[config.mk]
export PLATFORM = asap7
export DESIGN_NAME = nco_clk_meter
export DESIGN_NICKNAME = d
export VERILOG_FILES = /design/src/rtl/nco_clk_meter.sv
export SDC_FILE = /design/constraint.sdc
export NUM_CORES = 1
export LEC_CHECK = 0
export BUFFER_PORTS_ARGS = -buffer_cell BUFx2_ASAP7_75t_R
export CAP_MARGIN = 10
export CORE_UTILIZATION = 40
export CORNER = TC
export DETAILED_ROUTE_END_ITERATION = 12
export PLACE_DENSITY = 0.7
export SYNTH_ARGS = -nofsm -noshare
export SYNTH_HDL_FRONTEND = slang
export SYNTH_SLANG_ARGS = --single-unit
[constraint.sdc]
# times in ps, capacitances in fF
create_clock -name clk -period 570 [get_ports clk]
set_input_delay 57 -clock clk [delete_from_list [all_inputs] [get_ports clk]]
set_output_delay 57 -clock clk [all_outputs]
set_load 2 [all_outputs]
[src/rtl/nco_clk_meter.sv]
// nco_clk_meter: rate/phase meter for the NCO bank outputs.
// For one selected channel and source it counts rising edges over a gate window
// of gate_len clk cycles and records the gate cycle of the first rising edge.
// Ports:
//   clk, rst          clock, asynchronous active-high reset
//   start             1-cycle request, accepted only when idle
//   ch_sel, src_sel   channel / source (0 = code clock, 1 = carrier), latched at start
//   gate_len          gate window length in cycles, latched at start
//   sig_1023k         NCO code-clock outputs (asynchronous)
//   sig_carrier       NCO carrier outputs (asynchronous)
//   busy              high while a measurement is in progress (ARM, GATE, DONE)
//   done              1-cycle pulse when results are updated
//   edge_cnt          saturating count of rising edges in the gate
//   first_edge        0-based gate cycle of the first rising edge (all ones if none)
//   no_edge           flags an empty measurement (zero edges counted)
//   overflow          edge_cnt saturated
module nco_clk_meter #(
  parameter int unsigned NUM_CH      = 8,
  parameter int unsigned GATE_W      = 28,
  parameter int unsigned CNT_W       = 28,
  parameter int unsigned SYNC_STAGES = 2
) (
  input  logic              clk,
  input  logic              rst,
  input  logic              start,
  input  logic [2:0]        ch_sel,
  input  logic              src_sel,
  input  logic [GATE_W-1:0] gate_len,
  input  logic [NUM_CH-1:0] sig_1023k,
  input  logic [NUM_CH-1:0] sig_carrier,
  output logic              busy,
  output logic              done,
  output logic [CNT_W-1:0]  edge_cnt,
  output logic [GATE_W-1:0] first_edge,
  output logic              no_edge,
  output logic              overflow
);

  localparam int unsigned IN_W = 2 * NUM_CH;

  typedef enum logic [1:0] {S_IDLE, S_ARM, S_GATE, S_DONE} state_t;

  state_t                               state_q, state_d;
  logic [SYNC_STAGES-1:0][IN_W-1:0]     sync_q;
  logic [IN_W-1:0]                      synced;
  logic [NUM_CH-1:0]                    src_vec_c, ch_mask_c;
  logic                                 sel_c, rise_c;

  logic [2:0]        ch_q, ch_d;
  logic              src_q, src_d;
  logic [GATE_W-1:0] len_q, len_d;
  logic              prev_q, prev_d;
  logic [GATE_W-1:0] gcnt_q, gcnt_d;
  logic [CNT_W-1:0]  wcnt_q, wcnt_d;
  logic [GATE_W-1:0] wfirst_q, wfirst_d;
  logic              wseen_q, wseen_d;
  logic              wovf_q, wovf_d;

  logic              busy_d, done_d, no_edge_d, overflow_d;
  logic [CNT_W-1:0]  edge_cnt_d;
  logic [GATE_W-1:0] first_edge_d;

  // Input synchronizers for every channel bit; selection happens downstream.
  always_ff @(posedge clk or posedge rst) begin
    if (rst) sync_q <= '0;
    else     sync_q <= {sync_q[SYNC_STAGES-2:0], {sig_carrier, sig_1023k}};
  end

  assign synced = sync_q[SYNC_STAGES-1];

  // Channel select as a one-hot mask; out-of-range channels read as constant 0.
  always_comb begin
    src_vec_c = src_q ? synced[IN_W-1:NUM_CH] : synced[NUM_CH-1:0];
    ch_mask_c = (32'(ch_q) < NUM_CH) ? (NUM_CH'(1) << ch_q) : '0;
    sel_c     = |(src_vec_c & ch_mask_c);
    rise_c    = sel_c & ~prev_q;
  end

  // Next-state, working counters and result capture.
  always_comb begin
    state_d      = state_q;
    ch_d         = ch_q;
    src_d        = src_q;
    len_d        = len_q;
    prev_d       = prev_q;
    gcnt_d       = gcnt_q;
    wcnt_d       = wcnt_q;
    wfirst_d     = wfirst_q;
    wseen_d      = wseen_q;
    wovf_d       = wovf_q;
    done_d       = 1'b0;
    edge_cnt_d   = edge_cnt;
    first_edge_d = first_edge;
    no_edge_d    = no_edge;
    overflow_d   = overflow;

    unique case (state_q)
      S_IDLE: begin
        if (start) begin
          ch_d    = ch_sel;
          src_d   = src_sel;
          len_d   = gate_len;
          state_d = S_ARM;
        end
      end
      S_ARM: begin
        // Preload prev with the new channel so a channel switch is not an edge.
        prev_d   = sel_c;
        gcnt_d   = '0;
        wcnt_d   = '0;
        wfirst_d = '0;
        wseen_d  = 1'b0;
        wovf_d   = 1'b0;
        state_d  = (len_q == '0) ? S_DONE : S_GATE;
      end
      S_GATE: begin
        prev_d = sel_c;
        if (rise_c) begin
          if (!wseen_q) begin
            wfirst_d = gcnt_q;
            wseen_d  = 1'b1;
          end
          if (wcnt_q == {CNT_W{1'b1}}) wovf_d = 1'b1;
          else                         wcnt_d = wcnt_q + CNT_W'(1);
        end
        gcnt_d = gcnt_q + GATE_W'(1);
        if (gcnt_q == len_q - GATE_W'(1)) state_d = S_DONE;
      end
      S_DONE: begin
        state_d = S_IDLE;
      end
      default: begin
        state_d = S_IDLE;
      end
    endcase

    // Results land in the output registers on entry to DONE.
    if (state_d == S_DONE) begin
      done_d       = 1'b1;
      edge_cnt_d   = wcnt_d;
      no_edge_d    = ~wseen_d;
      first_edge_d = wseen_d ? wfirst_d : {GATE_W{1'b1}};
      overflow_d   = wovf_d;
    end

    busy_d = (state_d != S_IDLE);
  end

  // State, configuration, working and output registers.
  always_ff @(posedge clk or posedge rst) begin
    if (rst) begin
      state_q    <= S_IDLE;
      ch_q       <= '0;
      src_q      <= 1'b0;
      len_q      <= '0;
      prev_q     <= 1'b0;
      gcnt_q     <= '0;
      wcnt_q     <= '0;
      wfirst_q   <= '0;
      wseen_q    <= 1'b0;
      wovf_q     <= 1'b0;
      busy       <= 1'b0;
      done       <= 1'b0;
      edge_cnt   <= '0;
      first_edge <= '0;
      no_edge    <= 1'b0;
      overflow   <= 1'b0;
    end else begin
      state_q    <= state_d;
      ch_q       <= ch_d;
      src_q      <= src_d;
      len_q      <= len_d;
      prev_q     <= prev_d;
      gcnt_q     <= gcnt_d;
      wcnt_q     <= wcnt_d;
      wfirst_q   <= wfirst_d;
      wseen_q    <= wseen_d;
      wovf_q     <= wovf_d;
      busy       <= busy_d;
      done       <= done_d;
      edge_cnt   <= edge_cnt_d;
      first_edge <= first_edge_d;
      no_edge    <= no_edge_d;
      overflow   <= overflow_d;
    end
  end

endmodule

==> results of run 1 <==
-- flip-flops by register name, indices dropped and copies added, names as in the netlist --
signal / flops
state_q: 2
gcnt_q: 28
wcnt_q: 28
ch_q: 3
no_edge: 1
edge_cnt: 28
wovf_q: 1
src_q: 1
prev_q: 1
overflow: 1
done: 1
first_edge: 28
synced: 16
wseen_q: 1
wfirst_q: 28
len_q: 28
busy: 1
sync_q: 16
-- area by class of cell --
type | count | share of cell area
flip-flops and latches | 213 | 0.387
multi-input cells | 731 | 0.383
repair buffers | 261 | 0.0950
tie cells | 213 | 0.0446
clock buffers | 42 | 0.0337
inverters | 155 | 0.0328
well taps | 154 | 0.0215
clock inverters | 6 | 0.00244
-- cells by family after synthesis --
family,count (synthesis)
buffers and inverters,231
other,1
XOR/XNOR,37
AO/OA/AOI/OAI,272
flip-flops,213
AND/OR/NAND/NOR,422
-- metal layers --
metal  part of all wire  vias up  GRT usage
M3                 0.49      574      0.153
M2                 0.41     6822      0.194
M5                0.026        0     0.0145
M4                0.076       93     0.0179
M6                    0        0          0
M7                    0        -          0
M1                    -     4610          -
-- synthesized netlist by cell type, types with 2 or more instances --
master	count	area (µm²)
XOR2x2	10	1.60
AND2x2	55	4.81
NOR3x1	8	1.28
OR5x1	15	1.75
AO32x1	4	0.467
BUFx6f	3	0.437
NOR2x1	58	5.07
BUFx2	55	4.01
OA211x2	15	1.75
INVx1	155	6.78
AND5x2	3	0.875
AND5x1	13	1.52
OAI21x1	37	4.32
BUFx3	10	0.875
AOI211x1	11	1.92
AO33x2	2	0.292
OR4x1	24	2.45
AND3x1	54	4.72
AND4x1	14	1.43
AO221x1	2	0.292
AO31x2	3	0.700
AOI21x1	12	1.40
OAI22x1	2	0.292
BUFx12f	5	1.31
OR2x2	13	1.14
OA21x2	126	12.9
OR3x1	33	2.89
NAND3x1	68	10.9
AO21x1	55	4.81
XNOR2x2	26	4.17
NAND2x1	63	5.51
BUFx4	2	0.204
DFFASRHQNx1	213	80.7
-- timing repair --
item | in CTS | in global routing
hold buffers | 113 | 7
endpoints found under the setup margin | 0 | 0
endpoints found under the hold margin | 142 | 13
-- metrics by stage --
stage | area [µm²] | hold slack, ps | setup WS [ps] | std cells | util
final | 209 | 10.6 | 41.7 | 1775 | 0.482
after global routing | 209 | 0.338 | 29.7 | 1775 | 0.482
after CTS | 208 | 2.63 | 47.1 | 1768 | 0.481
after detailed placement | 193 | 46.9 | 53.7 | 1607 | 0.444
after global placement | 193 | 46.9 | 62.7 | 1607 | 0.444
after floorplan | 184 | 46.6 | 103 | 1388 | -
-- power groups by stage --
stage	Sequential, µW	Clock (µW)	Combinational [µW]
floorplan	392	0	153
global placement	398	0	168
detailed placement	398	0	170
CTS	391	411	183
global route	393	428	196
finish	391	406	185
-- worst max-delay path by stage --
stage / from / endpoint / slack (ps)
2_1_floorplan: len_q[8]$_DFFE_PP0P_ / edge_cnt[27]$_DFFE_PP0P_ / 103
3_3_place_gp: len_q[1]$_DFFE_PP0P_ / first_edge[24]$_DFFE_PP0P_ / 63
3_5_place_dp: len_q[1]$_DFFE_PP0P_ / first_edge[22]$_DFFE_PP0P_ / 54
4_1_cts: len_q[1]$_DFFE_PP0P_ / first_edge[22]$_DFFE_PP0P_ / 47
5_1_grt: len_q[1]$_DFFE_PP0P_ / first_edge[19]$_DFFE_PP0P_ / 30
6_report: len_q[1]$_DFFE_PP0P_ / first_edge[22]$_DFFE_PP0P_ / 42
-- critical path, cell delays in order, from the launching register on --
cell         delay, ps
DFFASRHQNx1         77
AND4x1              64
BUFx3               43
AND2x2              46
AOI21x1             17
OR5x1               45
OR5x1               47
OR4x1               52
BUFx6f              47
NAND3x1             30
OA21x2              27
==> flow_summary.yaml, run 1 <==
power:
  seq_power_share: 0.398
  leakage_uw: 0.159
  powerDensity_mw_per_mm2: 4700
  combPwrFrac: 0.188
  swShare: 0.287
  power_switching_uw: 282
  power_uw: 982
  p_int_uw: 699
  power_frac_clock: 0.413
  peakVddDrop_mv: 1.91
worst_setup_path:
  path_max_fanout: 32
  critPathRequiredTime_ps: 648
  reg2regPathDepth: 10
  endpoint_kind: "flip-flop"
  cp-start-kind: "flip-flop"
  timing.rr.end: "first_edge[22]$_DFFE_PP0P_"
  reg2reg_slack_ps: 42
  criticalPathCategory: "flip-flop to flip-flop"
  timing.rr.start: "len_q[1]$_DFFE_PP0P_"
  crit_arrival_ps: 607
timing:
  finalCritPeriodShare: 0.927
  rsz0062_at_grt: "false"
  setup_viol: 0
  slew_headroom: 0.367
  fin_crit_ps: 528
  tightest_slew_ps: 203
  finClkSkew_ps: 7.25
  setup_tns_ps: 0
  clock.fmax_mhz: 1890
  maxSlewViolCount: 0
  finalHoldViolations: 0
finish:
  drive_gt1_frac: 0.349
  area_growth_pct: 19.6
  nNetsFinal: 1653
  final_common_cell: "BUFx2"
  multiInputGateArea_um2: 80.0
  regArea_um2: 80.7
  n_antenna_cell: 0
  layout_common_cells: "233 x BUFx2, 213 x DFFASRHQNx1, 213 x TIEHIx1"
  fillerInstances: 2053
synthesis:
  synthFlopType: "DFFASRHQNx1"
  yosys_warnings: 1
  netlist_area_um2: 175
  synth-simple-area-share: 0.255
  syn_inst: 1176
  synth_compound_area_frac: 0.169
  synth_fa_ha_area_frac: 0
  synth_seq_cells: 213
  yosys.area_share.xor_xnor: 0.0341
  ys_seq_area_frac: 0.463
  syn_avg_cell_area_um2: 0.148
  synth_comb_area_leader: "simple AND/OR/NAND/NOR gates"
  synth_async_sr_flop_share: 1.00
  synth_cell_types: 40
place:
  gp_congestion: 0.578
  io_buffer_count: 110
  dpl.hpwl_mm: 2.43
cts:
  cts_setup_buffers: 0
  post_cts_resized: 0
  max-clock-path-buffers: 3
  cts_tree: "built"
  insertion_delay_ps: 100
  cts.sinks: 213
  cts_root_buf: "BUFx4"
  clkTransAtPathRegs_ps: 16
  numCtsBuffers: 27
  h-tree-depth: 1
global_route:
  grt_max_degree: 98
  grt_pass1_vias: 11000
  gr-total-overflow: 0
  grt_use_total: 0.0774
  grt_pass1_wl_mm: 5.46
detailed_routing:
  route.m4.wl_um: 259
  num_vias: 12100
  vias_per_cell: 6.82
  wl_m2_mm: 1.39
  wire_per_inst_um: 1.92
  drc_errors: 0
  drtIter0Drc: 285
  first_pass_iters: 7
  wl_m3_mm: 1.66
  drt_wl_total_mm: 3.40
  ant_nets: 0
outcome:
  status: "finished clean"
die:
  die-width_um: 22.9
  pin_count: 111
  start_util: 0.403
  die_area_um2: 524
  chipHeight_um: 22.9
  coreArea_um2: 433
  rows: 77
min_path:
  hold_path.class: "input port to flip-flop"
  hold_depth: 4
  holdPathEnd: "sync_q[7]$_DFF_PP0_"
  hold_start: "sig_1023k[7]"
job:
  maxCapViolations: 0
Power figures use the tool's default switching activity.
==> run 2: changes to the inputs <==
==> constraint.sdc (replaced) <==
# times in ps, capacitances in fF
create_clock -name clk -period 570 [get_ports clk]
set_input_delay 114 -clock clk [delete_from_list [all_inputs] [get_ports clk]]
set_output_delay 114 -clock clk [all_outputs]
set_load 2 [all_outputs]
==> run 2 against run 1 <==
Clock skew grew 0.24 ps. Via count shrank 5.2%. Flip-flop and latch count is the same. Clock-buffer cell count shrank 1. Total power shrank 5.5%. Combinational power shrank 6%. Sequential share of layout area grew 1.9 points. Clock power shrank 11%. Core utilization shrank 2.2 points. Global-route usage shrank 0.17 points. Non-clock buffer count shrank 123. First-iteration DRC count grew 21%.
==> flow_summary.yaml, run 2 (same netlist as run 1, synthesis figures left out) <==
detailed_routing:
  wire_per_inst_um: 2.02
  drc_errors: 0
  drtIter0Drc: 344
  drt_wl_total_mm: 3.33
  first_pass_iters: 4
  num_vias: 11500
  ant_nets: 0
  vias_per_cell: 6.97
cts:
  post_cts_resized: 0
  cts.sinks: 213
  h-tree-depth: 1
  cts_tree: "built"
  cts_setup_buffers: 0
  numCtsBuffers: 26
  cts_root_buf: "BUFx4"
  clkTransAtPathRegs_ps: 16
  insertion_delay_ps: 100
  max-clock-path-buffers: 3
  cts_hold_buf: 0
die:
  rows: 77
  coreArea_um2: 433
  pin_count: 111
  die-width_um: 22.9
  start_util: 0.403
  chipHeight_um: 22.9
  die_area_um2: 524
global_route:
  grt_pass1_wl_mm: 5.35
  gr-total-overflow: 0
  grt_use_total: 0.0757
  grt_max_degree: 166
  grt_pass1_vias: 10500
timing:
  tightest_slew_ps: 215
  finalHoldViolations: 0
  setup_viol: 0
  rsz0062_at_grt: "false"
  setup_tns_ps: 0
  clock.fmax_mhz: 1860
  slew_headroom: 0.330
  finClkSkew_ps: 7.49
  finalCritPeriodShare: 0.944
  fin_crit_ps: 538
  maxSlewViolCount: 0
finish:
  n_antenna_cell: 0
  final_cells: 1646
  drive_gt1_frac: 0.292
  area_growth_pct: 14.1
  fin_area_um2: 199
  utilization: 0.460
  layout_common_cells: "213 x DFFASRHQNx1, 213 x TIEHIx1, 154 x INVx1"
  nNetsFinal: 1529
power:
  powerDensity_mw_per_mm2: 4660
  p_int_uw: 660
  swShare: 0.288
  peakVddDrop_mv: 1.95
  power_frac_clock: 0.392
  leakage_uw: 0.150
  combPwrFrac: 0.187
  seq_power_share: 0.422
  power_switching_uw: 267
  power_uw: 927
worst_setup_path:
  critPathTopFamily: "simple AND/OR/NAND/NOR gates"
  crit_path_frequent_cell: "OR5x1"
  crit_arrival_ps: 615
  critical-path-slowest-cell: "DFFASRHQNx1"
  cpPeakStageDelay_ps: 77
  crit_buf_inv: 2
  critPathRequiredTime_ps: 647
  cp-start-kind: "flip-flop"
  criticalPathCategory: "flip-flop to flip-flop"
  path_max_fanout: 46
  path_cells: "AND4x1, BUFx3, AND2x2, AOI21x1, OR5x1, OR5x1, OR4x1, BUFx10, NAND3x1, OA21x2"
  endpoint_kind: "flip-flop"
job:
  maxCapViolations: 0
min_path:
  hold_path.class: "input port to flip-flop"
place:
  place_area_um2: 192
  gp_congestion: 0.568
  dpl.hpwl_mm: 2.37
  placed_cells: 1603
  io_buffer_count: 110
outcome:
  status: "finished clean"
run 2: changes by cell type in the layout (fill, tap and decap cells not counted):
cell	change
INVx4	-1
BUFx6f	-1
INVx3	-2
BUFx3	-4
INVx5	-2
BUFx8	+1
BUFx10	-4
BUFx24	+1
BUFx2	-117
run 2: metrics by stage:
step,worst slack (ps),hold slack (ps)
finish,32.1,15.0
global route,19.5,4.67
CTS,39.0,8.13
detailed placement,47.7,47.1
global placement,57.5,46.9
floorplan,103,46.6
run 2: final timing paths:
check | to | start | cells past startpoint | slack, ps
setup / recovery | edge_cnt[16]$_DFFE_PP0P_ | len_q[1]$_DFFE_PP0P_ | 10 | 32
hold / removal | sync_q[3]$_DFF_PP0_ | sig_1023k[3] | 1 | 15
setup reg to reg | edge_cnt[16]$_DFFE_PP0P_ | len_q[1]$_DFFE_PP0P_ | 10 | 32
hold reg to reg | synced[15]$_DFF_PP0_ | sync_q[15]$_DFF_PP0_ | 1 | 43
max in group asynchronous | len_q[15]$_DFFE_PP0P_ | rst | 4 | 331
min in group asynchronous | edge_cnt[23]$_DFFE_PP0P_ | rst | 2 | 29
run 2: final cells by class:
type | instances | area (µm²)
Tie cell | 213 | 9.32
Clock inverter | 1 | 0.0729
Multi-Input combinational cell | 731 | 80.0
Tap cell | 154 | 4.49
Sequential cell | 213 | 80.7
Fill cell | 2136 | 234
Clock buffer | 41 | 6.40
Timing Repair Buffer | 138 | 11.2
Inverter | 155 | 6.85
run 2: power by group through the flow:
stage / logic (µW) / clock network (µW) / registers [µW]
3_5_place_dp: 171 / 0 / 398
5_1_grt: 183 / 384 / 393
2_1_floorplan: 153 / 0 / 392
3_3_place_gp: 169 / 0 / 397
4_1_cts: 172 / 369 / 391
6_report: 173 / 363 / 391
run 2: routing by layer:
metal  GRT usage  vias to the layer above  routed length (µm)
M6             0                        2                   0
M1             -                     4358                   -
M5        0.0154                        2                  98
M7             0                        -                   0
M4        0.0210                       89                 291
M2         0.189                     6418                1330
M3         0.147                      600                1610
==> run 3: changes to the inputs <==
--- a/config.mk
+++ b/config.mk
@@ -7,10 +7,10 @@
 export LEC_CHECK = 0
 export BUFFER_PORTS_ARGS = -buffer_cell BUFx2_ASAP7_75t_R
 export CAP_MARGIN = 10
-export CORE_UTILIZATION = 40
+export CORE_UTILIZATION = 35
 export CORNER = TC
 export DETAILED_ROUTE_END_ITERATION = 12
-export PLACE_DENSITY = 0.7
+export PLACE_DENSITY = 0.53
 export SYNTH_ARGS = -nofsm -noshare
 export SYNTH_HDL_FRONTEND = slang
 export SYNTH_SLANG_ARGS = --single-unit
==> run 3 against run 2 <==
Clock skew grew 1.4 ps. Global-route usage shrank 0.51 points. Sequential share of layout area grew 0.23 points. Final area shrank 0.56%. Worst setup slack lost 1.5 ps. First-iteration DRC count shrank 41%. Worst hold slack gained 17 ps. Non-clock buffer count shrank 4. Final cell count shrank 0.67%. Critical path type unchanged. Critical endpoint is now edge_cnt[18]$_DFFE_PP0P_.
==> flow_summary.yaml, run 3 (same netlist as run 1, synthesis figures left out) <==
cts:
  cts_tree: "built"
  cts_hold_buf: 0
  max-clock-path-buffers: 3
  cts_root_buf: "BUFx8"
  post_cts_resized: 0
  cts_setup_buffers: 0
  cts.sinks: 213
  clkTransAtPathRegs_ps: 15
  h-tree-depth: 1
  insertion_delay_ps: 85
  numCtsBuffers: 15
job:
  maxCapViolations: 0
timing:
  setup_tns_ps: 0
  clock.fmax_mhz: 1850
  rsz0062_at_grt: "false"
  finalCritPeriodShare: 0.946
  hold_ws_ps: 32.0
  finClkSkew_ps: 8.91
  slew_headroom: 0.272
  fin_crit_ps: 539
  maxSlewViolCount: 0
  setup_viol: 0
  finalHoldViolations: 0
  tightest_slew_ps: 233
worst_setup_path:
  cp-start-kind: "flip-flop"
  startpoint: "len_q[2]$_DFFE_PP0P_"
  endpoint_kind: "flip-flop"
  critical-path-slowest-cell: "DFFASRHQNx1"
  crit_arrival_ps: 601
  cpPeakStageDelay_ps: 75
  criticalPathCategory: "flip-flop to flip-flop"
  crit_buf_inv: 2
  critPathTopFamily: "simple AND/OR/NAND/NOR gates"
  path_max_fanout: 42
  critPathRequiredTime_ps: 631
  timing.rr.start: "len_q[2]$_DFFE_PP0P_"
  path_cells: "AND4x1, BUFx3, AND3x1, XNOR2x2, OA211x2, OR5x1, OR4x1, BUFx10, NAND3x1, OA21x2"
detailed_routing:
  num_vias: 11200
  vias_per_cell: 6.82
  first_pass_iters: 4
  drt_wl_total_mm: 3.44
  drc_errors: 0
  wire_per_inst_um: 2.11
  drtIter0Drc: 202
  ant_nets: 0
finish:
  regArea_um2: 80.7
  utilization: 0.401
  fillerInstances: 2477
  layout_common_cells: "213 x DFFASRHQNx1, 213 x TIEHIx1, 154 x INVx1"
  fin_area_um2: 198
  nNetsFinal: 1514
  n_antenna_cell: 0
  drive_gt1_frac: 0.282
  area_growth_pct: 13.4
  multiInputGateArea_um2: 80.0
die:
  coreArea_um2: 494
  die_area_um2: 592
  start_util: 0.354
  chipHeight_um: 24.3
  rows: 82
  die-width_um: 24.3
  pin_count: 111
place:
  io_buffer_count: 110
  dpl.hpwl_mm: 2.43
  place_area_um2: 192
  gp_congestion: 0.551
global_route:
  gr-total-overflow: 0
  grt_use_total: 0.0706
  grt_pass1_wl_mm: 5.49
  grt_pass1_vias: 10300
  grt_max_degree: 97
outcome:
  status: "finished clean"
min_path:
  hold_start: "sig_1023k[3]"
  hold_path.class: "input port to flip-flop"
power:
  powerDensity_mw_per_mm2: 4640
  leakage_uw: 0.148
  peakVddDrop_mv: 2.43
  power_uw: 918
## run 3: area by class of cell
type                    count  area share
clock buffers              18      0.0250
well taps                 164      0.0241
multi-input cells         731       0.404
inverters                 155      0.0346
flip-flops and latches    213       0.408
clock inverters             7     0.00442
tie cells                 213      0.0470
repair buffers            134      0.0529
## run 3: routing by layer
| layer | wire (µm) | global-route usage | up-vias |
|---|---|---|---|
| M7 | 0 | 0 | - |
| M6 | 0 | 0 | 0 |
| M5 | 82 | 0.0119 | 0 |
| M4 | 188 | 0.0158 | 72 |
| M3 | 1640 | 0.140 | 381 |
| M2 | 1530 | 0.178 | 6379 |
| M1 | - | - | 4320 |
## run 3: worst paths after layout
| check | end | slack (ps) | cells past startpoint |
|---|---|---|---|
| min reg2reg | synced[2]$_DFF_PP0_ | 43 | 1 |
| min in group asynchronous | first_edge[1]$_DFFE_PP0P_ | 48 | 2 |
| max in group asynchronous | len_q[0]$_DFFE_PP0P_ | 360 | 3 |
| min | sync_q[3]$_DFF_PP0_ | 32 | 1 |
| max reg2reg | edge_cnt[18]$_DFFE_PP0P_ | 31 | 10 |
| max | edge_cnt[18]$_DFFE_PP0P_ | 31 | 10 |
## run 3: stage by stage
stage                     std cells  worst slack, ps
after detailed placement       1610             50.0
after floorplan                1388              103
after global placement         1610             52.6
final                          1635             30.6
after CTS                      1635             43.1
after global routing           1635             16.0
## run 3: power breakdown
| group | switching [µW] | internal [µW] | leakage, µW |
|---|---|---|---|
| clock network | 167 | 190 | 0.00858 |
| logic | 88.8 | 80.6 | 0.105 |
| registers | 23.6 | 367 | 0.0343 |
